--- config.mk ---
export PLATFORM = ihp-sg13g2
export DESIGN_NAME = exe_stage
export DESIGN_NICKNAME = d
export VERILOG_FILES = /design/src/rtl/arm_pkg.sv /design/src/rtl/arm_alu.sv /design/src/rtl/exe_stage.sv
export SDC_FILE = /design/constraint.sdc
export NUM_CORES = 1
export LEC_CHECK = 0
export BUFFER_PORTS_ARGS = -buffer_cell sg13g2_buf_2
export CORE_MARGIN = 24
export CORE_UTILIZATION = 55
export CTS_CLUSTER_DIAMETER = 80
export DETAILED_ROUTE_END_ITERATION = 16
export HOLD_SLACK_MARGIN = 0.1
export PLACE_DENSITY = 0.8
export SLEW_MARGIN = 20
export SYNTH_ARGS = -nofsm -noshare
export SYNTH_HDL_FRONTEND = slang
export SYNTH_SLANG_ARGS = --single-unit
--- constraint.sdc ---
create_clock -name clk -period 3.5 [get_ports clk]
set_input_delay 0.35 -clock clk [delete_from_list [all_inputs] [get_ports clk]]
set_output_delay 0.35 -clock clk [all_outputs]
set_load 0.05 [all_outputs]
--- src/rtl/arm_pkg.sv ---
// Shared definitions for the ARM execute stage: execute-command codes, NZCV bit positions, default widths.
// Latency: n/a (package only).
// Backpressure: n/a.
package arm_pkg;

  localparam int ARM_WIDTH      = 32;
  localparam int ARM_REG_ADDR_W = 4;

  // Execute-command codes driven by the decode-stage controller
  localparam logic [3:0] EXE_MOV = 4'b0001;
  localparam logic [3:0] EXE_ADD = 4'b0010;
  localparam logic [3:0] EXE_ADC = 4'b0011;
  localparam logic [3:0] EXE_SUB = 4'b0100;
  localparam logic [3:0] EXE_SBC = 4'b0101;
  localparam logic [3:0] EXE_AND = 4'b0110;
  localparam logic [3:0] EXE_ORR = 4'b0111;
  localparam logic [3:0] EXE_EOR = 4'b1000;
  localparam logic [3:0] EXE_MVN = 4'b1001;
  localparam logic [3:0] EXE_CMP = 4'b1100;
  localparam logic [3:0] EXE_TST = 4'b1110;

  // Bit positions inside the 4-bit NZCV word
  localparam int FLAG_N = 3;
  localparam int FLAG_Z = 2;
  localparam int FLAG_C = 1;
  localparam int FLAG_V = 0;

endpackage

--- src/rtl/arm_alu.sv ---
// Combinational ALU: result, candidate NZCV flags and a per-flag write mask for the selected command.
// Latency: 0 cycles (purely combinational).
// Backpressure: none; the enclosing stage decides whether the flags are committed.
module arm_alu
  import arm_pkg::*;
#(
  parameter int WIDTH = ARM_WIDTH
) (
  input  logic [WIDTH-1:0] a,
  input  logic [WIDTH-1:0] b,
  input  logic [3:0]       cmd,
  input  logic             c_in,
  output logic [WIDTH-1:0] result,
  output logic [3:0]       nzcv,
  output logic [3:0]       flag_we
);

  logic [WIDTH:0] add_sum;
  logic [WIDTH:0] sub_sum;
  logic           add_cin;
  logic           sub_cin;
  logic           add_v;
  logic           sub_v;
  logic           c_flag;
  logic           v_flag;

  // Subtraction is a + ~b + carry so bit WIDTH is directly the ARM "not borrow" carry.
  // SBC folds its -(~C) term into that carry-in, which is just the registered C.
  assign add_cin = (cmd == EXE_ADC) ? c_in : 1'b0;
  assign sub_cin = (cmd == EXE_SBC) ? c_in : 1'b1;
  assign add_sum = {1'b0, a} + {1'b0, b} + {{WIDTH{1'b0}}, add_cin};
  assign sub_sum = {1'b0, a} + {1'b0, ~b} + {{WIDTH{1'b0}}, sub_cin};

  assign add_v = (a[WIDTH-1] == b[WIDTH-1]) && (add_sum[WIDTH-1] != a[WIDTH-1]);
  assign sub_v = (a[WIDTH-1] != b[WIDTH-1]) && (sub_sum[WIDTH-1] != a[WIDTH-1]);

  // Operation select; logical ops only enable N/Z, unknown codes enable nothing
  always_comb begin
    result  = '0;
    c_flag  = 1'b0;
    v_flag  = 1'b0;
    flag_we = 4'b0000;
    case (cmd)
      EXE_MOV: begin
        result          = b;
        flag_we[FLAG_N] = 1'b1;
        flag_we[FLAG_Z] = 1'b1;
      end
      EXE_MVN: begin
        result          = ~b;
        flag_we[FLAG_N] = 1'b1;
        flag_we[FLAG_Z] = 1'b1;
      end
      EXE_ADD, EXE_ADC: begin
        result  = add_sum[WIDTH-1:0];
        c_flag  = add_sum[WIDTH];
        v_flag  = add_v;
        flag_we = 4'b1111;
      end
      EXE_SUB, EXE_SBC, EXE_CMP: begin
        result  = sub_sum[WIDTH-1:0];
        c_flag  = sub_sum[WIDTH];
        v_flag  = sub_v;
        flag_we = 4'b1111;
      end
      EXE_AND, EXE_TST: begin
        result          = a & b;
        flag_we[FLAG_N] = 1'b1;
        flag_we[FLAG_Z] = 1'b1;
      end
      EXE_ORR: begin
        result          = a | b;
        flag_we[FLAG_N] = 1'b1;
        flag_we[FLAG_Z] = 1'b1;
      end
      EXE_EOR: begin
        result          = a ^ b;
        flag_we[FLAG_N] = 1'b1;
        flag_we[FLAG_Z] = 1'b1;
      end
      default: begin
        result  = '0;
        flag_we = 4'b0000;
      end
    endcase
  end

  // Pack the candidate flag word
  always_comb begin
    nzcv         = 4'b0000;
    nzcv[FLAG_N] = result[WIDTH-1];
    nzcv[FLAG_Z] = (result == '0);
    nzcv[FLAG_C] = c_flag;
    nzcv[FLAG_V] = v_flag;
  end

endmodule

--- src/rtl/exe_stage.sv ---
// Execute stage: ALU, branch target, NZCV status register and EX/MEM register (EXE_FWD_EN adds operand forwarding muxes).
// Latency: ALU result and controls 1 cycle to EX/MEM outputs; branch_taken/branch_address combinational.
// Backpressure: freeze holds EX/MEM and status; flush loads a bubble and wins over freeze.
module exe_stage
  import arm_pkg::*;
#(
  parameter int WIDTH      = ARM_WIDTH,
  parameter int REG_ADDR_W = ARM_REG_ADDR_W
) (
  input  logic                  clk,
  input  logic                  rst,
  input  logic                  freeze,
  input  logic                  flush,
  input  logic [3:0]            exe_cmd,
  input  logic                  wb_en_in,
  input  logic                  mem_read_in,
  input  logic                  mem_write_in,
  input  logic                  s_in,
  input  logic                  branch_taken_in,
  input  logic [WIDTH-1:0]      pc_in,
  input  logic [WIDTH-1:0]      val_rn,
  input  logic [WIDTH-1:0]      val2,
  input  logic [WIDTH-1:0]      val_rm,
  input  logic [23:0]           imm24,
  input  logic [REG_ADDR_W-1:0] dest_in,
`ifdef EXE_FWD_EN
  input  logic [1:0]            sel_src1,
  input  logic [1:0]            sel_src2,
  input  logic [WIDTH-1:0]      fwd_mem_val,
  input  logic [WIDTH-1:0]      fwd_wb_val,
`endif
  output logic [3:0]            status_out,
  output logic                  branch_taken,
  output logic [WIDTH-1:0]      branch_address,
  output logic [WIDTH-1:0]      alu_result,
  output logic [WIDTH-1:0]      st_val,
  output logic [REG_ADDR_W-1:0] dest,
  output logic                  wb_en,
  output logic                  mem_read,
  output logic                  mem_write
);

  logic [WIDTH-1:0] src1;
  logic [WIDTH-1:0] src2;
  logic [WIDTH-1:0] store_data;
  logic [WIDTH-1:0] alu_out;
  logic [3:0]       alu_nzcv;
  logic [3:0]       alu_flag_we;
  logic [3:0]       status_q;
  logic [WIDTH-1:0] imm_ext;

`ifdef EXE_FWD_EN
  // Operand forwarding: 01 takes the MEM-stage result, 10 the WB value, anything else the ID/EX value
  always_comb begin
    src1 = val_rn;
    src2 = val2;
    case (sel_src1)
      2'b01:   src1 = fwd_mem_val;
      2'b10:   src1 = fwd_wb_val;
      default: src1 = val_rn;
    endcase
    case (sel_src2)
      2'b01:   src2 = fwd_mem_val;
      2'b10:   src2 = fwd_wb_val;
      default: src2 = val2;
    endcase
  end
  // A store whose data register is being forwarded must pick up the forwarded value too
  assign store_data = (sel_src2 == 2'b00) ? val_rm : src2;
`else
  assign src1       = val_rn;
  assign src2       = val2;
  assign store_data = val_rm;
`endif

  arm_alu #(
    .WIDTH (WIDTH)
  ) u_alu (
    .a       (src1),
    .b       (src2),
    .cmd     (exe_cmd),
    .c_in    (status_q[FLAG_C]),
    .result  (alu_out),
    .nzcv    (alu_nzcv),
    .flag_we (alu_flag_we)
  );

  // Branch target: PC+4 plus word-scaled signed offset, wrapping at WIDTH bits
  assign imm_ext        = {{(WIDTH-24){imm24[23]}}, imm24};
  assign branch_address = pc_in + (imm_ext << 2);
  assign branch_taken   = branch_taken_in;
  assign status_out     = status_q;

  // Status register: commit only the flags the command defines, and never while stalled or flushed
  always_ff @(posedge clk or posedge rst) begin
    if (rst) begin
      status_q <= 4'b0000;
    end else if (s_in && !freeze && !flush) begin
      status_q <= (status_q & ~alu_flag_we) | (alu_nzcv & alu_flag_we);
    end
  end

  // EX/MEM register: flush inserts an all-zero bubble, freeze holds, otherwise load
  always_ff @(posedge clk or posedge rst) begin
    if (rst) begin
      alu_result <= '0;
      st_val     <= '0;
      dest       <= '0;
      wb_en      <= 1'b0;
      mem_read   <= 1'b0;
      mem_write  <= 1'b0;
    end else if (flush) begin
      alu_result <= '0;
      st_val     <= '0;
      dest       <= '0;
      wb_en      <= 1'b0;
      mem_read   <= 1'b0;
      mem_write  <= 1'b0;
    end else if (!freeze) begin
      alu_result <= alu_out;
      st_val     <= store_data;
      dest       <= dest_in;
      wb_en      <= wb_en_in;
      mem_read   <= mem_read_in;
      mem_write  <= mem_write_in;
    end
  end

endmodule
--- ihp-sg13g2_excerpts/config.mk ---
# From ihp-sg13g2/config.mk (excerpt)
# A value set with ?= is a default, which the design's own settings replace.
export DONT_USE_CELLS += \
sg13g2_lgcp_1 \
sg13g2_sighold \
sg13g2_slgcp_1 \
sg13g2_dfrbp_2
export IO_PLACER_V ?= Metal2
export IO_PLACER_H ?= Metal3
export MIN_ROUTING_LAYER    ?= Metal2
export MAX_ROUTING_LAYER    ?= Metal5
--- ihp-sg13g2_excerpts/tech.lef ---
# From ihp-sg13g2/lef/sg13g2_tech.lef (excerpt)
LAYER Metal2
  TYPE ROUTING ;
  DIRECTION VERTICAL ;
  PITCH 0.48 ;
  WIDTH 0.20 ;
END Metal2
LAYER Metal3
  TYPE ROUTING ;
  DIRECTION HORIZONTAL ;
  PITCH 0.42 ;
  WIDTH 0.20 ;
END Metal3
LAYER Metal4
  TYPE ROUTING ;
  DIRECTION VERTICAL ;
  PITCH 0.48 ;
  WIDTH 0.20 ;
END Metal4
LAYER Metal5
  TYPE ROUTING ;
  DIRECTION HORIZONTAL ;
  PITCH 0.42 ;
  WIDTH 0.20 ;
END Metal5
# From ihp-sg13g2/lef/sg13g2_stdcell.lef (excerpt)
SITE CoreSite
  CLASS CORE ;
  SIZE 0.48 BY 3.78 ;
END CoreSite
--- ihp-sg13g2_excerpts/setRC.tcl ---
# From ihp-sg13g2/setRC.tcl (excerpt)
# Resistance in kohm and capacitance in pF, per um of wire. Final timing uses extracted values instead.
set_layer_rc -layer Metal2 -resistance 2.53519E-03 -capacitance 1.69121E-04
set_layer_rc -layer Metal3 -resistance 1.54329E-03 -capacitance 1.82832E-04
set_layer_rc -layer Metal4 -resistance 6.31424E-04 -capacitance 1.66454E-04
set_layer_rc -layer Metal5 -resistance 6.84051E-04 -capacitance 8.57431E-05
set_wire_rc -signal -resistance 2.07259E-03 -capacitance 1.73072E-04
set_wire_rc -clock -resistance 2.48603E-03 -capacitance 1.44812E-04
--- ihp-sg13g2_excerpts/cells.lib ---
/* Excerpt of the cell library that the flow read, with its values unchanged. It holds, for a
   selection of cell families, the type with the most total area after synthesis (run 1). Some cells
   of the worst setup path after synthesis (run 1) are included. Some of that path's arcs have their
   delay table, with only the index points near the path's slews and loads. Of an arc's conditions,
   only those that set its delay on the path are kept. The other tables are samples, cut to their
   first index points. Other cells, attributes and tables are omitted. */
/* ihp-sg13g2/lib/sg13g2_stdcell_typ_1p20V_25C.lib */
library (sg13g2_stdcell_typ_1p20V_25C) {
  delay_model : table_lookup;
  capacitive_load_unit (1,pf);
  leakage_power_unit : "1pW";
  time_unit : "1ns";
  voltage_unit : "1V";
  nom_temperature : 25;
  nom_voltage : 1.2;
  operating_conditions (sg13g2_stdcell_typ_1p20V_25C) {
    process : 1;
    temperature : 25;
    voltage : 1.2;
  }
  power_lut_template (POWER_7x7ds1) {
    variable_1 : input_transition_time;
    variable_2 : total_output_net_capacitance;
  }
  lu_table_template (TIMING_DELAY_7x7ds1) {
    variable_1 : input_net_transition;
    variable_2 : total_output_net_capacitance;
  }
  power_lut_template (passive_POWER_7x1ds1) {
    variable_1 : input_transition_time;
  }
  cell (sg13g2_a21o_1) {
    area : 12.7008;
    pin (X) {
      direction : "output";
      function : "((A1*A2)+B1)";
      timing () {
        related_pin : "A2";
        timing_sense : positive_unate;
        timing_type : combinational;
        when : "!B1";
        cell_rise (TIMING_DELAY_7x7ds1) {
          index_1 ("0.0966, 0.174, 0.3294");
          index_2 ("0.001, 0.0234");
          values ( \
            "0.117911, 0.188922", \
            "0.142171, 0.214277", \
            "0.17877, 0.252846" \
          );
        }
      }
    }
    pin (A1) {
      direction : "input";
      capacitance : 0.00271758;
      rise_capacitance : 0.00270998;
      fall_capacitance : 0.00272519;
    }
    pin (A2) {
      direction : "input";
      capacitance : 0.00280734;
      rise_capacitance : 0.00285139;
      fall_capacitance : 0.00276328;
    }
    pin (B1) {
      direction : "input";
      capacitance : 0.00263163;
      rise_capacitance : 0.00269596;
      fall_capacitance : 0.00256731;
    }
  }
  cell (sg13g2_a21oi_1) {
    area : 9.072;
    cell_leakage_power : 114.477;
    pin (Y) {
      direction : "output";
      function : "!((A1*A2)+B1)";
      timing () {
        related_pin : "A2";
        timing_sense : negative_unate;
        timing_type : combinational;
        cell_rise (TIMING_DELAY_7x7ds1) {
          index_1 ("0.0186, 0.0966, 0.174");
          index_2 ("0.001, 0.0234, 0.039");
          values ( \
            "0.0549455, 0.186451, 0.276798", \
            "0.0831245, 0.219637, 0.310125", \
            "0.100136, 0.247476, 0.338835" \
          );
        }
      }
    }
    pin (A1) {
      direction : "input";
      capacitance : 0.00301392;
      rise_capacitance : 0.00298592;
      fall_capacitance : 0.00304192;
    }
    pin (A2) {
      direction : "input";
      capacitance : 0.00304949;
      rise_capacitance : 0.00309582;
      fall_capacitance : 0.00300316;
    }
    pin (B1) {
      direction : "input";
      capacitance : 0.00287829;
      rise_capacitance : 0.0029488;
      fall_capacitance : 0.00280779;
    }
  }
  cell (sg13g2_buf_1) {
    area : 7.2576;
    cell_leakage_power : 110.317;
    pin (X) {
      direction : "output";
      function : "A";
    }
    pin (A) {
      direction : "input";
      capacitance : 0.00226339;
      rise_capacitance : 0.00229273;
      fall_capacitance : 0.00223405;
    }
  }
  cell (sg13g2_buf_4) {
    area : 14.5152;
    pin (X) {
      direction : "output";
      function : "A";
      timing () {
        related_pin : "A";
        timing_sense : positive_unate;
        timing_type : combinational;
        cell_fall (TIMING_DELAY_7x7ds1) {
          index_1 ("0.0186, 0.0966, 0.174");
          index_2 ("0.001, 0.0936");
          values ( \
            "0.0624446, 0.126646", \
            "0.0998451, 0.165055", \
            "0.124525, 0.191821" \
          );
        }
      }
    }
    pin (A) {
      direction : "input";
      capacitance : 0.00370215;
      rise_capacitance : 0.0038592;
      fall_capacitance : 0.00354511;
    }
  }
  cell (sg13g2_dfrbpq_1) {
    area : 48.9888;
    cell_leakage_power : 510.516;
    pin (Q) {
      direction : "output";
      function : "IQ";
    }
    pin (CLK) {
      direction : "input";
      capacitance : 0.00276968;
      rise_capacitance : 0.00296935;
      fall_capacitance : 0.00253673;
      internal_power () {
        rise_power (passive_POWER_7x1ds1) {
          index_1 ("0.0186, 0.0966");
          values ( \
            "0.0110468, 0.0106605" \
          );
        }
      }
    }
    pin (D) {
      direction : "input";
      capacitance : 0.00141962;
      rise_capacitance : 0.00140953;
      fall_capacitance : 0.00142972;
    }
    pin (RESET_B) {
      direction : "input";
      capacitance : 0.00508666;
      rise_capacitance : 0.00509659;
      fall_capacitance : 0.00507838;
    }
    ff (IQ,IQN) {
      clear : "RESET_B'";
      clocked_on : "CLK";
      next_state : "D";
    }
  }
  cell (sg13g2_nand2_1) {
    area : 7.2576;
    cell_leakage_power : 81.2456;
    pin (Y) {
      direction : "output";
      function : "!(A*B)";
      internal_power () {
        related_pin : "B";
        rise_power (POWER_7x7ds1) {
          index_1 ("0.0186, 0.0966, 0.174");
          index_2 ("0.001, 0.0234, 0.039");
          values ( \
            "0.00191815, 0.00206323, 0.00203896", \
            "0.00176814, 0.00192937, 0.00193448", \
            "0.00188254, 0.00186873, 0.00190522" \
          );
        }
      }
    }
    pin (A) {
      direction : "input";
      capacitance : 0.00288593;
      rise_capacitance : 0.00292764;
      fall_capacitance : 0.00284422;
    }
    pin (B) {
      direction : "input";
      capacitance : 0.00297812;
      rise_capacitance : 0.00309603;
      fall_capacitance : 0.0028602;
    }
  }
  cell (sg13g2_nand2b_1) {
    area : 9.072;
    pin (Y) {
      direction : "output";
      function : "!(!A_N*B)";
      timing () {
        related_pin : "A_N";
        timing_sense : positive_unate;
        timing_type : combinational;
        cell_fall (TIMING_DELAY_7x7ds1) {
          index_1 ("0.0186, 0.0966");
          index_2 ("0.001, 0.0234");
          values ( \
            "0.0626503, 0.158686", \
            "0.0948581, 0.191487" \
          );
        }
      }
    }
    pin (A_N) {
      direction : "input";
      capacitance : 0.00224218;
      rise_capacitance : 0.0022721;
      fall_capacitance : 0.00221226;
    }
    pin (B) {
      direction : "input";
      capacitance : 0.00302537;
      rise_capacitance : 0.00314371;
      fall_capacitance : 0.00290704;
    }
  }
  cell (sg13g2_nor4_1) {
    area : 10.8864;
    pin (Y) {
      direction : "output";
      function : "!(A+B+C+D)";
      timing () {
        related_pin : "B";
        timing_sense : negative_unate;
        timing_type : combinational;
        cell_rise (TIMING_DELAY_7x7ds1) {
          index_1 ("0.0186, 0.0966");
          index_2 ("0.001, 0.0234, 0.039");
          values ( \
            "0.110973, 0.377816, 0.561058", \
            "0.136035, 0.404107, 0.587948" \
          );
        }
      }
    }
    pin (A) {
      direction : "input";
      capacitance : 0.00298675;
      rise_capacitance : 0.0029524;
      fall_capacitance : 0.00302109;
    }
    pin (B) {
      direction : "input";
      capacitance : 0.003003;
      rise_capacitance : 0.00299387;
      fall_capacitance : 0.00301212;
    }
    pin (C) {
      direction : "input";
      capacitance : 0.00297233;
      rise_capacitance : 0.00298617;
      fall_capacitance : 0.00295848;
    }
    pin (D) {
      direction : "input";
      capacitance : 0.00283259;
      rise_capacitance : 0.00292446;
      fall_capacitance : 0.00274073;
    }
  }
  cell (sg13g2_o21ai_1) {
    area : 9.072;
    cell_leakage_power : 126.64;
    pin (Y) {
      direction : "output";
      function : "!((A1+A2)*B1)";
      timing () {
        related_pin : "A2";
        timing_sense : negative_unate;
        timing_type : combinational;
        cell_fall (TIMING_DELAY_7x7ds1) {
          index_1 ("0.0186, 0.0966");
          index_2 ("0.001, 0.0234, 0.039");
          values ( \
            "0.0393224, 0.133673, 0.19786", \
            "0.0625656, 0.168741, 0.233757" \
          );
        }
      }
    }
    pin (A1) {
      direction : "input";
      capacitance : 0.00337155;
      rise_capacitance : 0.00346418;
      fall_capacitance : 0.00327892;
    }
    pin (A2) {
      direction : "input";
      capacitance : 0.0033406;
      rise_capacitance : 0.00352754;
      fall_capacitance : 0.00315366;
    }
    pin (B1) {
      direction : "input";
      capacitance : 0.00320963;
      rise_capacitance : 0.00329962;
      fall_capacitance : 0.00311964;
    }
  }
  cell (sg13g2_xor2_1) {
    area : 14.5152;
    pin (X) {
      direction : "output";
      function : "(A^B)";
      timing () {
        related_pin : "B";
        timing_sense : positive_unate;
        timing_type : combinational;
        when : "!A";
        cell_rise (TIMING_DELAY_7x7ds1) {
          index_1 ("0.0186, 0.0966");
          index_2 ("0.039, 0.0648");
          values ( \
            "0.292217, 0.440351", \
            "0.326459, 0.474968" \
          );
        }
      }
    }
    pin (A) {
      direction : "input";
      capacitance : 0.00574527;
      rise_capacitance : 0.00581365;
      fall_capacitance : 0.00567688;
    }
    pin (B) {
      direction : "input";
      capacitance : 0.00513561;
      rise_capacitance : 0.00521677;
      fall_capacitance : 0.00505445;
    }
  }
}
# [The excerpt's cells in the synthesized netlist (run 1)]
[synth_cells_by_type] lib_cell="dfrbpq_1" n=75 total_area_um2=3674.2
[synth_cells_by_type] lib_cell="nand2_1" n=233 total_area_um2=1691.0
[synth_cells_by_type] lib_cell="o21ai_1" n=185 total_area_um2=1678.3
[synth_cells_by_type] lib_cell="a21oi_1" n=169 total_area_um2=1533.2
[synth_cells_by_type] lib_cell="buf_1" n=155 total_area_um2=1124.9
[synth_cells_by_type] lib_cell="xor2_1" n=44 total_area_um2=638.7
[synth_cells_by_type] lib_cell="a21o_1" n=40 total_area_um2=508.0
[synth_cells_by_type] lib_cell="buf_4" n=23 total_area_um2=333.8
[synth_cells_by_type] lib_cell="nand2b_1" n=35 total_area_um2=317.5
[synth_cells_by_type] lib_cell="nor4_1" n=15 total_area_um2=163.3
[synth_cells_by_type] lib_cell="other types (28)" n=731 total_area_um2=7430.1
[synth_cells_by_type] lib_cell="total" n=1705 total_area_um2=19093.1

# [Worst setup path after synthesis (run 1), arc by arc]
# OpenSTA, ideal clock, no wires.
[synth_launch] path_type="input to output" input_arrival_ns=0.3500
[synth_arcs] lib_cell="buf_1" arc="A to X" edge_in_out="rise to rise" in_slew_ns=0.0000 output_load_pF=0.0145 arc_delay_ns=0.0812 t_out_ns=0.4312
[synth_arcs] lib_cell="a22oi_1" arc="A1 to Y" edge_in_out="rise to fall" in_slew_ns=0.0680 output_load_pF=0.0032 arc_delay_ns=0.0743 t_out_ns=0.5055
[synth_arcs] lib_cell="o21ai_1" arc="A2 to Y" edge_in_out="fall to rise" in_slew_ns=0.0532 output_load_pF=0.0060 arc_delay_ns=0.1070 t_out_ns=0.6125
[synth_arcs] lib_cell="a21o_1" arc="A2 to X" edge_in_out="rise to rise" in_slew_ns=0.0989 output_load_pF=0.0035 arc_delay_ns=0.1266 t_out_ns=0.7391
[synth_arcs] lib_cell="o21ai_1" arc="A2 to Y" edge_in_out="rise to fall" in_slew_ns=0.0314 output_load_pF=0.0022 arc_delay_ns=0.0484 t_out_ns=0.7876
[synth_arcs] lib_cell="buf_1" arc="A to X" edge_in_out="fall to fall" in_slew_ns=0.0486 output_load_pF=0.0202 arc_delay_ns=0.1131 t_out_ns=0.9007
[synth_arcs] lib_cell="a21oi_1" arc="A2 to Y" edge_in_out="fall to rise" in_slew_ns=0.0708 output_load_pF=0.0035 arc_delay_ns=0.0890 t_out_ns=0.9897
[synth_arcs] lib_cell="o21ai_1" arc="A2 to Y" edge_in_out="rise to fall" in_slew_ns=0.0623 output_load_pF=0.0026 arc_delay_ns=0.0594 t_out_ns=1.0491
[synth_arcs] lib_cell="buf_2" arc="A to X" edge_in_out="fall to fall" in_slew_ns=0.0356 output_load_pF=0.0203 arc_delay_ns=0.0949 t_out_ns=1.1441
[synth_arcs] lib_cell="a221oi_1" arc="A1 to Y" edge_in_out="fall to rise" in_slew_ns=0.0440 output_load_pF=0.0090 arc_delay_ns=0.1879 t_out_ns=1.3320
[synth_arcs] lib_cell="nor4_1" arc="B to Y" edge_in_out="rise to fall" in_slew_ns=0.1821 output_load_pF=0.0030 arc_delay_ns=0.0916 t_out_ns=1.4236
[synth_arcs] lib_cell="nor4_1" arc="B to Y" edge_in_out="fall to rise" in_slew_ns=0.0581 output_load_pF=0.0085 arc_delay_ns=0.2133 t_out_ns=1.6369
[synth_arcs] lib_cell="a21o_1" arc="A2 to X" edge_in_out="rise to rise" in_slew_ns=0.2055 output_load_pF=0.0092 arc_delay_ns=0.1761 t_out_ns=1.8129
[synth_arcs] lib_cell="o21ai_1" arc="A2 to Y" edge_in_out="rise to fall" in_slew_ns=0.0548 output_load_pF=0.0036 arc_delay_ns=0.0614 t_out_ns=1.8744
[synth_arcs] lib_cell="buf_4" arc="A to X" edge_in_out="fall to fall" in_slew_ns=0.0420 output_load_pF=0.0357 arc_delay_ns=0.0978 t_out_ns=1.9722
[synth_arcs] lib_cell="nand2b_1" arc="A_N to Y" edge_in_out="fall to fall" in_slew_ns=0.0422 output_load_pF=0.0032 arc_delay_ns=0.0816 t_out_ns=2.0539
[synth_arcs] lib_cell="o21ai_1" arc="A2 to Y" edge_in_out="fall to rise" in_slew_ns=0.0390 output_load_pF=0.0052 arc_delay_ns=0.0962 t_out_ns=2.1501
[synth_arcs] lib_cell="xor2_1" arc="B to X" edge_in_out="rise to rise" in_slew_ns=0.0903 output_load_pF=0.0500 arc_delay_ns=0.3870 t_out_ns=2.5370
[synth_capture] t_arrival_ns=2.5370 required_time_ns=3.1500 setup_slack_ns=0.6130

==> out/qor.txt, run 1 <==
# DRC -> 0
GRT Util Overall -> 0.1255
Dpl cell area -> 0.02064 mm2
Final setup violation count -> 0
DR vias/cell -> 6.747
Die X -> 234.3 um
Die ar. -> 0.05491 mm2
Post-Syn Area per Cell -> 11.20 um2
Chip height -> 234.3 um
Crit path kind -> in -> out
Crit path cell chain -> buf_2 -> a21o_1 -> a21oi_1 -> a221oi_1 -> o21ai_1 -> a21oi_1 -> o21ai_1 -> buf_2 -> a221oi_1 -> nor4_1 -> nor4_1 -> a21o_1 -> o21ai_1 -> buf_1 -> mux2_1 -> xnor2_1 -> buf_2
Slew Viols, Final -> 0
CTS Buf Count -> 17
Total power -> 3.384 mW
WP data required -> 3.15 ns
Hold Fails Final Rpt -> 0
Synth cell types -> 38
RSZ-0062 raised after global routing -> false
Worst-margin pin slew -> 0.4579 ns
Via count -> 12980
Top post-synthesis cells by area -> dfrbpq_1 19%, nand2_1 8.9%, o21ai_1 8.8%
Syn Std Cell Area -> 0.01909 mm2
Root Driver -> buf_8
Antenna violations before repair -> 0
H-tree levels -> 4
Core footprint -> 0.03379 mm2
Cell total after placement -> 1900
RePlAce Congestion -> 0.6287
Clock Skew -> 0.01513 ns
IO buf count -> 270
Syn-to-layout area delta -> 12.24%
Max-fanout violation count -> 1
Peak VDD IR -> 0.009130 V
Std-Cell Rows -> 48
Outcome -> complete, but fails checks
First-pass GRT wire length -> 81990 um
Critical path arrival -> 2.88 ns
Vias in the first global route -> 11940
Routed WL -> 54450 um
Seq cells post-synth -> 75
Failing checks -> max-fanout violations
Syn_nets -> 1874
Tcrit/Tclk final -> 0.9225
Crit path launch type -> primary input
# clock sinks -> 75
Commonest non-fill, non-tap cell in the layout -> buf_2
Area taken by multi-input logic gates -> 0.01302 mm2
Finished Cell Area -> 0.02143 mm2
Largest net degree at the start of global routing -> 17
Clock Pin Slew Worst Setup and Hold Paths -> 0.03 ns
Skew-Pair Late Insertion Delay -> 0.29 ns
Internal reg-to-reg setup slack -> 0.42 ns
CTS-repair resized insts -> 0
Commonest non-fill, non-tap cells in the layout -> 272 x buf_2, 233 x nand2_1, 185 x o21ai_1, 169 x a21oi_1, 151 x buf_1
Hold WS -> 0.2307 ns
Worst path max stage delay -> 0.25 ns
FMAX -> 309.7 MHz
Worst path buffer plus inverter count -> 4
GR Overflow Total -> 0
CP max-delay cell -> nor4_1
Min Tclk post-route -> 3.229 ns
Ant. Diodes -> 0
CTS tree -> built
Seq. cell area -> 0.003674 mm2
Syn Inst Count -> 1705
Hold-fix buffers, CTS -> 0
Hold Path Class -> in -> reg
Post-synth top area share -> 0.1924
Sequential area share after synthesis -> 0.1924
Critical path endpoint category -> primary output
Finished Layout Cells -> 1924
# Taps -> 0
Iteration-0 DRC count of the detailed router -> 1160
Setup tns final -> 0 ns
Detail Route Antenna Nets -> 0
Drt first pass iters -> 5
Crit Path Max Fanout -> 6
PwrDens -> 157.9 mW/mm2
Fraction of layout instances using a drive strength above 1 -> 0.1601
Max Cap Viol -> 0
Crit path max-delay family -> compound AO/OA/AOI/OAI gates
Ys Warns -> 1
I/O pins -> 277
Lkg Pwr -> 875.9 nW
Routed WL per cell -> 28.30 um
Fillcell total -> 1912
Worst setup margin -> 0.2712 ns
CTS max path bufs -> 2
Pre-CTS setup slack -> 0.1997 ns
Yosys top cell by area -> dfrbpq_1
Hpwl dp -> 44880 um
Initial core utilization -> 0.5651
Slew HR -> 0.8174
Finished Core Util -> 0.6342
Final nets -> 2090
==> routing by layer <==
layer | vias to the layer above | GRT usage | wire length, um
Metal1 | 6269 | - | -
Metal2 | 6045 | 0.3251 | 27210
Metal3 | 653 | 0.1900 | 23610
Metal4 | 15 | 0.001354 | 3527
Metal5 | - | 0 | 107
==> layout make-up <==
| cell class | instances | area share |
|---|---|---|
| timing repair buffer | 423 | 0.1663 |
| inverter | 73 | 0.01854 |
| sequential | 75 | 0.1714 |
| clock inverter | 5 | 0.001270 |
| multi-input combinational | 1331 | 0.6075 |
| clock buffer | 17 | 0.03496 |
==> Yosys cell counts (all sizes together) <==
library cell and n:
a221oi 57, nor2b 46, dfrbpq 75, and2 35, a22oi 44, nand2 234
inv 73, or3 8, and3 13, a21oi 173, xnor2 63, buf 226
nand3b 11, a21o 40, or2 34, nor3 38, nand2b 36, o21ai 185
nand3 50, nor2 147, mux2 18, nor4 19, or4 4, nand4 25
xor2 44, and4 7
==> tightest hold or removal path, cell delays in order <==
cell and delay [ns]:
buf_2 0.06, nand2_1 0.03, a21oi_1 0.05
==> timing repair <==
item	4_1_cts	5_1_grt
setup buffers	0	2
endpoints found under the setup margin	0	5
hold endpoints to repair	0	0
==> power by group <==
group / switching, mW / internal (mW)
logic: 0.761 / 0.397
registers: 0.0203 / 1.23
clock network: 0.286 / 0.687
==> logic make-up (layout without fill, tap and decap cells) <==
group / count (synthesis) / in the layout / share of synthesized area
xor gates and xnor gates: 107 / 107 / 0.08134
buffers and inverters: 299 / 518 / 0.1257
AOI/OAI and AO/OA: 499 / 499 / 0.2662
and+or+nand+nor: 707 / 707 / 0.3172
muxes: 18 / 18 / 0.01711
DFF: 75 / 75 / 0.1924
==> path summary, 6_finish.rpt <==
check,from,to,cells after the start
max,pc_in[2],branch_address[29],17
min,val_rm[5],st_val[5],3
max reg2reg,status_out[1],status_out[2],15
min reg2reg,status_out[3],status_out[3],2
max in group asynchronous,rst,alu_result[17],6
min in group asynchronous,rst,st_val[4],2
==> sequential cells by signal, indices dropped and copies added (netlist names) <==
signal      cells
status_out      4
st_val         32
dest            4
mem_read        1
alu_result     32
mem_write       1
wb_en           1
(Power assumes the default switching activity.)
==> inputs of run 2 (changes only) <==
PLACE_DENSITY = unset   (was 0.8)
PLACE_DENSITY_LB_ADDON = 0.2   (was unset)
==> out/qor.txt, run 2 (synthesized netlist as in run 1, its figures left out) <==
Worst path max stage delay -> 0.26 ns (about the same)
Root Driver -> buf_8
Setup tns final -> 0 ns (unchanged)
Critical Path Start -> pc_in[2]
Commonest non-fill, non-tap cells in the layout -> 273 x buf_2, 233 x nand2_1, 185 x o21ai_1, 169 x a21oi_1, 158 x buf_1
Largest net degree at the start of global routing -> 17 (unchanged)
Hold_sp -> val_rm[23]
Fraction of layout instances using a drive strength above 1 -> 0.1599 (about the same)
R2R Path Start -> status_out[1]
Vias in the first global route -> 12010 (+0.55%)
CTS Buf Count -> 17 (unchanged)
Critical path arrival -> 2.85 ns (-0.03 ns)
Worst path buffer plus inverter count -> 4 (unchanged)
Critical path endpoint category -> primary output
Fillcell total -> 1931 (+0.99%)
Hpwl dp -> 45280 um (+0.89%)
Core footprint -> 0.03379 mm2 (unchanged)
Routed WL -> 53980 um (-0.87%)
Die ar. -> 0.05491 mm2 (unchanged)
Total power -> 3.394 mW (+0.30%)
Initial core utilization -> 0.5651 (unchanged)
Worst-margin pin slew -> 0.4937 ns (+0.03587 ns)
CTS max path bufs -> 2 (unchanged)
Crit path cell chain -> buf_2 -> a21o_1 -> a21oi_1 -> a221oi_1 -> o21ai_1 -> buf_2 -> a21oi_1 -> o21ai_1 -> a221oi_1 -> nor4_1 -> nor4_1 -> a21o_1 -> o21ai_1 -> buf_1 -> nand2b_1 -> o21ai_1 -> xor2_1 -> buf_2
Seq pwr share -> 0.369 (about the same)
Slew Viols, Final -> 0 (unchanged)
Outcome -> complete, but fails checks
Slew HR -> 0.8031 (-0.01431)
Clock Skew -> 0.006428 ns (-0.008706 ns)
H-tree levels -> 4 (unchanged)
CP dominant cell by count -> o21ai_1
WP data required -> 3.15 ns (about the same)
Final nets -> 2098 (+0.38%)
Crit path kind -> in -> out
IO buf count -> 270 (unchanged)
Clock Pin Slew Worst Setup and Hold Paths -> 0.03 ns (about the same)
Largest registers -> alu_result: 32 flops, st_val: 32 flops
First-pass GRT wire length -> 82020 um (about the same)
Std-Cell Rows -> 48 (unchanged)
Crit path launch type -> primary input
Sw Ratio -> 0.3172 (+0.001595)
Internal -> 2.316 mW (about the same)
Tcrit/Tclk final -> 0.9148 (-0.007713)
GR Overflow Total -> 0 (unchanged)
# clock sinks -> 75 (unchanged)
Antenna violations before repair -> 0 (unchanged)
Lkg Pwr -> 866.2 nW (-1.1%)
Final setup violation count -> 0 (unchanged)
Crit Path Max Fanout -> 8 (+2)
I/O pins -> 277 (unchanged)
Iteration-0 DRC count of the detailed router -> 971 (-16%)
Commonest non-fill, non-tap cell in the layout -> buf_2
Clock power share -> 0.290 (+0.002)
CTS tree -> built
Hold Path Class -> in -> reg
Failing checks -> max-fanout violations
RSZ-0062 raised after global routing -> false
Peak VDD IR -> 0.006081 V (-33%)
Max-fanout violation count -> 1 (unchanged)
Via count -> 12760 (-1.7%)
Die X -> 234.3 um (unchanged)
Switch Pwr -> 1.077 mW (+0.80%)
Syn-to-layout area delta -> 12.55%
Skew-Pair Late Insertion Delay -> 0.29 ns (about the same)
Min Tclk post-route -> 3.202 ns (-0.02699 ns)
# Taps -> 0 (unchanged)
Crit path max-delay family -> compound AO/OA/AOI/OAI gates
CP max-delay cell -> a221oi_1
PwrDens -> 157.9 mW/mm2 (about the same)
DR vias/cell -> 6.602 (-2.2%)
Detail Route Antenna Nets -> 0 (unchanged)
FMAX -> 312.3 MHz (+0.84%)
Routed WL per cell -> 27.94 um (-1.3%)
Ant. Diodes -> 0 (unchanged)
Chip height -> 234.3 um (unchanged)
Gate power share -> 0.341 (about the same)
Hold-fix buffers, CTS -> 0 (unchanged)
RePlAce Congestion -> 0.6208 (-1.3%)
Max Cap Viol -> 0 (unchanged)
Drt first pass iters -> 5 (unchanged)
# DRC -> 0 (unchanged)
GRT Util Overall -> 0.1251 (-0.0003865)
Hold Fails Final Rpt -> 0 (unchanged)
[run 2: cell types whose count changed in the layout (fill, tap and decap cells not counted)]
cell / previous run / this run
buf_1: 151 / 158
buf_2: 272 / 273
[run 2: path summary, 6_finish.rpt]
path                       slack, ns  cells after the start            endpoint
max in group asynchronous       2.35                      5       status_out[3]
hold reg to reg                 0.29                      2       status_out[3]
setup reg to reg                0.46                     15       status_out[2]
min in group asynchronous       0.40                      2      alu_result[20]
hold / removal                  0.23                      3          st_val[23]
setup / recovery                0.30                     18  branch_address[26]
[run 2: through the flow]
| stage | area, um2 | setup slack (ns) | hold WS [ns] | cells | util |
|---|---|---|---|---|---|
| after global placement | 20690 | 0.2191 | 0.2821 | 1907 | 0.6123 |
| final | 21490 | 0.2982 | 0.2346 | 1932 | 0.6360 |
| after floorplan | 19090 | 0.6129 | 0.4079 | 1705 | - |
| after CTS | 21470 | 0.2087 | 0.2120 | 1929 | 0.6353 |
| after detailed placement | 20690 | 0.1736 | 0.2854 | 1907 | 0.6123 |
| after global routing | 21490 | 0.06321 | 0.2131 | 1932 | 0.6360 |
[run 2: worst register-to-register path: stages (launching register included)]
cell	delay, ns
dfrbpq_1	0.21
and3_2	0.17
nand3_1	0.12
a221oi_1	0.25
buf_1	0.19
nor2_1	0.07
xnor2_1	0.11
a221oi_1	0.27
nand4_1	0.21
nor4_1	0.19
nand4_1	0.23
nor4_2	0.24
nand4_1	0.21
nor4_2	0.16
and4_1	0.18
a21o_1	0.10
[run 2: what timing repair did]
item / in CTS / in global routing
hold endpoints to repair: 0 / 0
setup buffers: 0 / 3
setup endpoints to repair: 0 / 6
resized for setup: 0 / 0
[run 2: power groups by stage]
| stage | Sequential, mW | Clock [mW] | Combinational, mW |
|---|---|---|---|
| floorplan | 1.35 | 0 | 0.764 |
| global placement | 1.26 | 0 | 1.12 |
| detailed placement | 1.26 | 0 | 1.14 |
| CTS | 1.25 | 0.993 | 1.14 |
| global route | 1.26 | 1.03 | 1.25 |
| finish | 1.25 | 0.985 | 1.16 |
[run 2: layer usage]
| layer | wire [um] | up-vias | GRT usage |
|---|---|---|---|
| Metal1 | - | 6290 | - |
| Metal2 | 26670 | 5937 | 0.3109 |
| Metal3 | 24090 | 521 | 0.1975 |
| Metal4 | 3158 | 7 | 0.004302 |
| Metal5 | 63 | - | 0 |
[run 2: final cells by class]
cell class	count	area (um2)	share of cell area
Clock buffer	17	749.3	0.03487
Clock inverter	5	27.22	0.001266
Inverter	73	397.4	0.01849
Multi-Input combinational cell	1331	13020	0.6058
Sequential cell	75	3674	0.1710
Timing Repair Buffer	431	3623	0.1686
==> inputs of run 3 (changes only) <==
BUFFER_PORTS_ARGS = unset   (was -buffer_cell sg13g2_buf_2)
CELL_PAD_IN_SITES_DETAIL_PLACEMENT = 1   (was unset)
CELL_PAD_IN_SITES_GLOBAL_PLACEMENT = 1   (was unset)
CORE_UTILIZATION = 49   (was 55)
DONT_BUFFER_PORTS = 1   (was unset)
==> out/qor.txt, run 3 (synthesized netlist as in run 1, its figures left out) <==
Die X -> 245.4 um (+4.7%)
H-tree levels -> 4 (unchanged)
Largest registers -> alu_result: 32 flops, st_val: 32 flops
I/O pins -> 277 (unchanged)
RSZ-0062 raised after global routing -> false
Max Cap Viol -> 0 (unchanged)
Via count -> 11420 (-10%)
Largest net degree at the start of global routing -> 90 (+73)
Clock Pin Slew Worst Setup and Hold Paths -> 0.03 ns (about the same)
Cell total after placement -> 1560 (-18%)
Drt first pass iters -> 5 (unchanged)
CTS tree -> built
GRT Util Overall -> 0.1175 (-0.007535)
IO buf count -> 0 (-100%)
Crit Path Max Fanout -> 8 (unchanged)
Critical path endpoint category -> primary output
Crit path launch type -> primary input
Slew HR -> 0.7932 (-0.009872)
Finished Cell Area -> 0.01859 mm2 (-14%)
FMAX -> 316.3 MHz (+1.3%)
WP data required -> 3.15 ns (about the same)
Commonest non-fill, non-tap cell in the layout -> nand2_1
CTS-repair resized insts -> 0 (unchanged)
Vias in the first global route -> 11640 (-3.1%)
Setup tns final -> 0 ns (unchanged)
GR Layer Usage Metal3 -> 0.1905 (-0.006910)
Die ar. -> 0.06022 mm2 (+9.7%)
Lkg Pwr -> 1130 nW (+30%)
Commonest non-fill, non-tap cells in the layout -> 233 x nand2_1, 185 x o21ai_1, 169 x a21oi_1, 144 x nor2_1, 78 x inv_1
Finished Layout Cells -> 1586 (-18%)
Slew Viols, Final -> 0 (unchanged)
Failing checks -> max-fanout violations
Max-fanout violation count -> 1 (unchanged)
Root Driver -> buf_8
Final setup violation count -> 0 (unchanged)
Hold Path Class -> in -> reg
Core footprint -> 0.03803 mm2 (+13%)
Final nets -> 1752 (-16%)
Peak VDD IR -> 0.007800 V (+28%)
Detail Route Antenna Nets -> 0 (unchanged)
Metal4 usage -> 0.001985 (-0.002316)
Skew-Pair Late Insertion Delay -> 0.29 ns (about the same)
Pre-CTS setup slack -> 0.2185 ns (+0.04488 ns)
RePlAce Congestion -> 0.6208 (unchanged)
Antenna violations before repair -> 0 (unchanged)
Hold Fails Final Rpt -> 0 (unchanged)
Initial core utilization -> 0.5021 (-0.06300)
Chip height -> 245.4 um (+4.7%)
# clock sinks -> 75 (unchanged)
Syn-to-layout area delta -> -2.651%
DR vias/cell -> 7.201 (+9.1%)
# Taps -> 0 (unchanged)
Fraction of layout instances using a drive strength above 1 -> 0.02837 (-0.1316)
Worst setup margin -> 0.3380 ns (+0.03981 ns)
GR Overflow Total -> 0 (unchanged)
Hpwl dp -> 45400 um (+0.25%)
Min Tclk post-route -> 3.162 ns (-0.03981 ns)
Clock Skew -> 0.01053 ns (+0.004102 ns)
Fillcell total -> 2919 (+51%)
CTS Buf Count -> 17 (unchanged)
Iteration-0 DRC count of the detailed router -> 675 (-30%)
# DRC -> 0 (unchanged)
Internal reg-to-reg setup slack -> 0.55 ns (+0.09 ns)
Metal2 capacity usage during global routing -> 0.2877 (-0.02318)
Outcome -> complete, but fails checks
Dpl cell area -> 0.01778 mm2 (-14%)
Critical path arrival -> 2.81 ns (-0.04 ns)
Ant. Diodes -> 0 (unchanged)
Routed WL per cell -> 35.11 um (+26%)
Crit path kind -> in -> out
Tcrit/Tclk final -> 0.9034 (-0.01137)
Worst-margin pin slew -> 0.5185 ns (+0.02475 ns)
PwrDens -> 170.1 mW/mm2 (+7.7%)
CTS max path bufs -> 2 (unchanged)
Most Crowded Layer GR -> Metal2
First-pass GRT wire length -> 84460 um (+3.0%)
Total power -> 3.161 mW (-6.8%)
Routed WL -> 55680 um (+3.2%)
Std-Cell Rows -> 51 (+6.3%)
==> run 3: cell count changes in the layout (fill, tap and decap cells not counted), sizes merged <==
cell  change
buf     -346
==> run 3: repair_timing <==
| action | 4_1_cts | 5_1_grt |
|---|---|---|
| hold buffers | 0 | 0 |
| setup buffers | 0 | 4 |
| setup endpoints to repair | 0 | 3 |
| endpoints found under the hold margin | 0 | 0 |
==> run 3: metal layers <==
metal | part of all wire | wire length, um
Metal3 | 0.46 | 25460
Metal4 | 0.034 | 1885
Metal2 | 0.51 | 28270
Metal5 | 0.0012 | 65
==> run 3: worst paths after layout <==
| kind | startpoint | endpoint | cells past startpoint |
|---|---|---|---|
| max | pc_in[2] | branch_address[26] | 19 |
| min | flush | st_val[20] | 1 |
| max reg2reg | status_out[1] | status_out[2] | 15 |
| min reg2reg | mem_write | mem_write | 2 |
| max in group asynchronous | rst | alu_result[12] | 4 |
| min in group asynchronous | rst | st_val[18] | 1 |
==> run 3: per-stage QoR <==
step                        util  hold slack (ns)
after floorplan                -           0.4079
after global placement    0.4675           0.4306
after detailed placement  0.4675           0.4324
after CTS                 0.4880           0.1200
after global routing      0.4888           0.1138
final                     0.4888           0.1138
==> run 3: final cells by class <==
| type | count | area (um2) | share of cell area |
|---|---|---|---|
| clock buffer | 17 | 749.3 | 0.04031 |
| clock inverter | 5 | 27.22 | 0.001464 |
| inverter | 73 | 397.4 | 0.02138 |
| multi-input combinational | 1331 | 13020 | 0.7004 |
| sequential | 75 | 3674 | 0.1977 |
| timing repair buffer | 85 | 720.3 | 0.03875 |
==> run 3: worst max-delay path: stages <==
cell and delay [ns]:
a21o_1 0.10, a21oi_1 0.09, a221oi_1 0.19, o21ai_1 0.09, buf_2 0.10, buf_1 0.12
a21oi_1 0.09, o21ai_1 0.14, buf_1 0.12, a221oi_1 0.17, a221oi_1 0.11, nor4_1 0.22
a21o_1 0.19, o21ai_1 0.06, buf_1 0.17, nand2b_1 0.12, o21ai_1 0.10, xor2_1 0.17
buf_8 0.12
==> run 3: where the power goes <==
part / switching, mW / internal, mW / total (mW)
clock: 0.293 / 0.687 / 0.980
sequential: 0.123 / 1.23 / 1.35
combinational: 0.536 / 0.290 / 0.826
total: 0.951 / 2.21 / 3.16
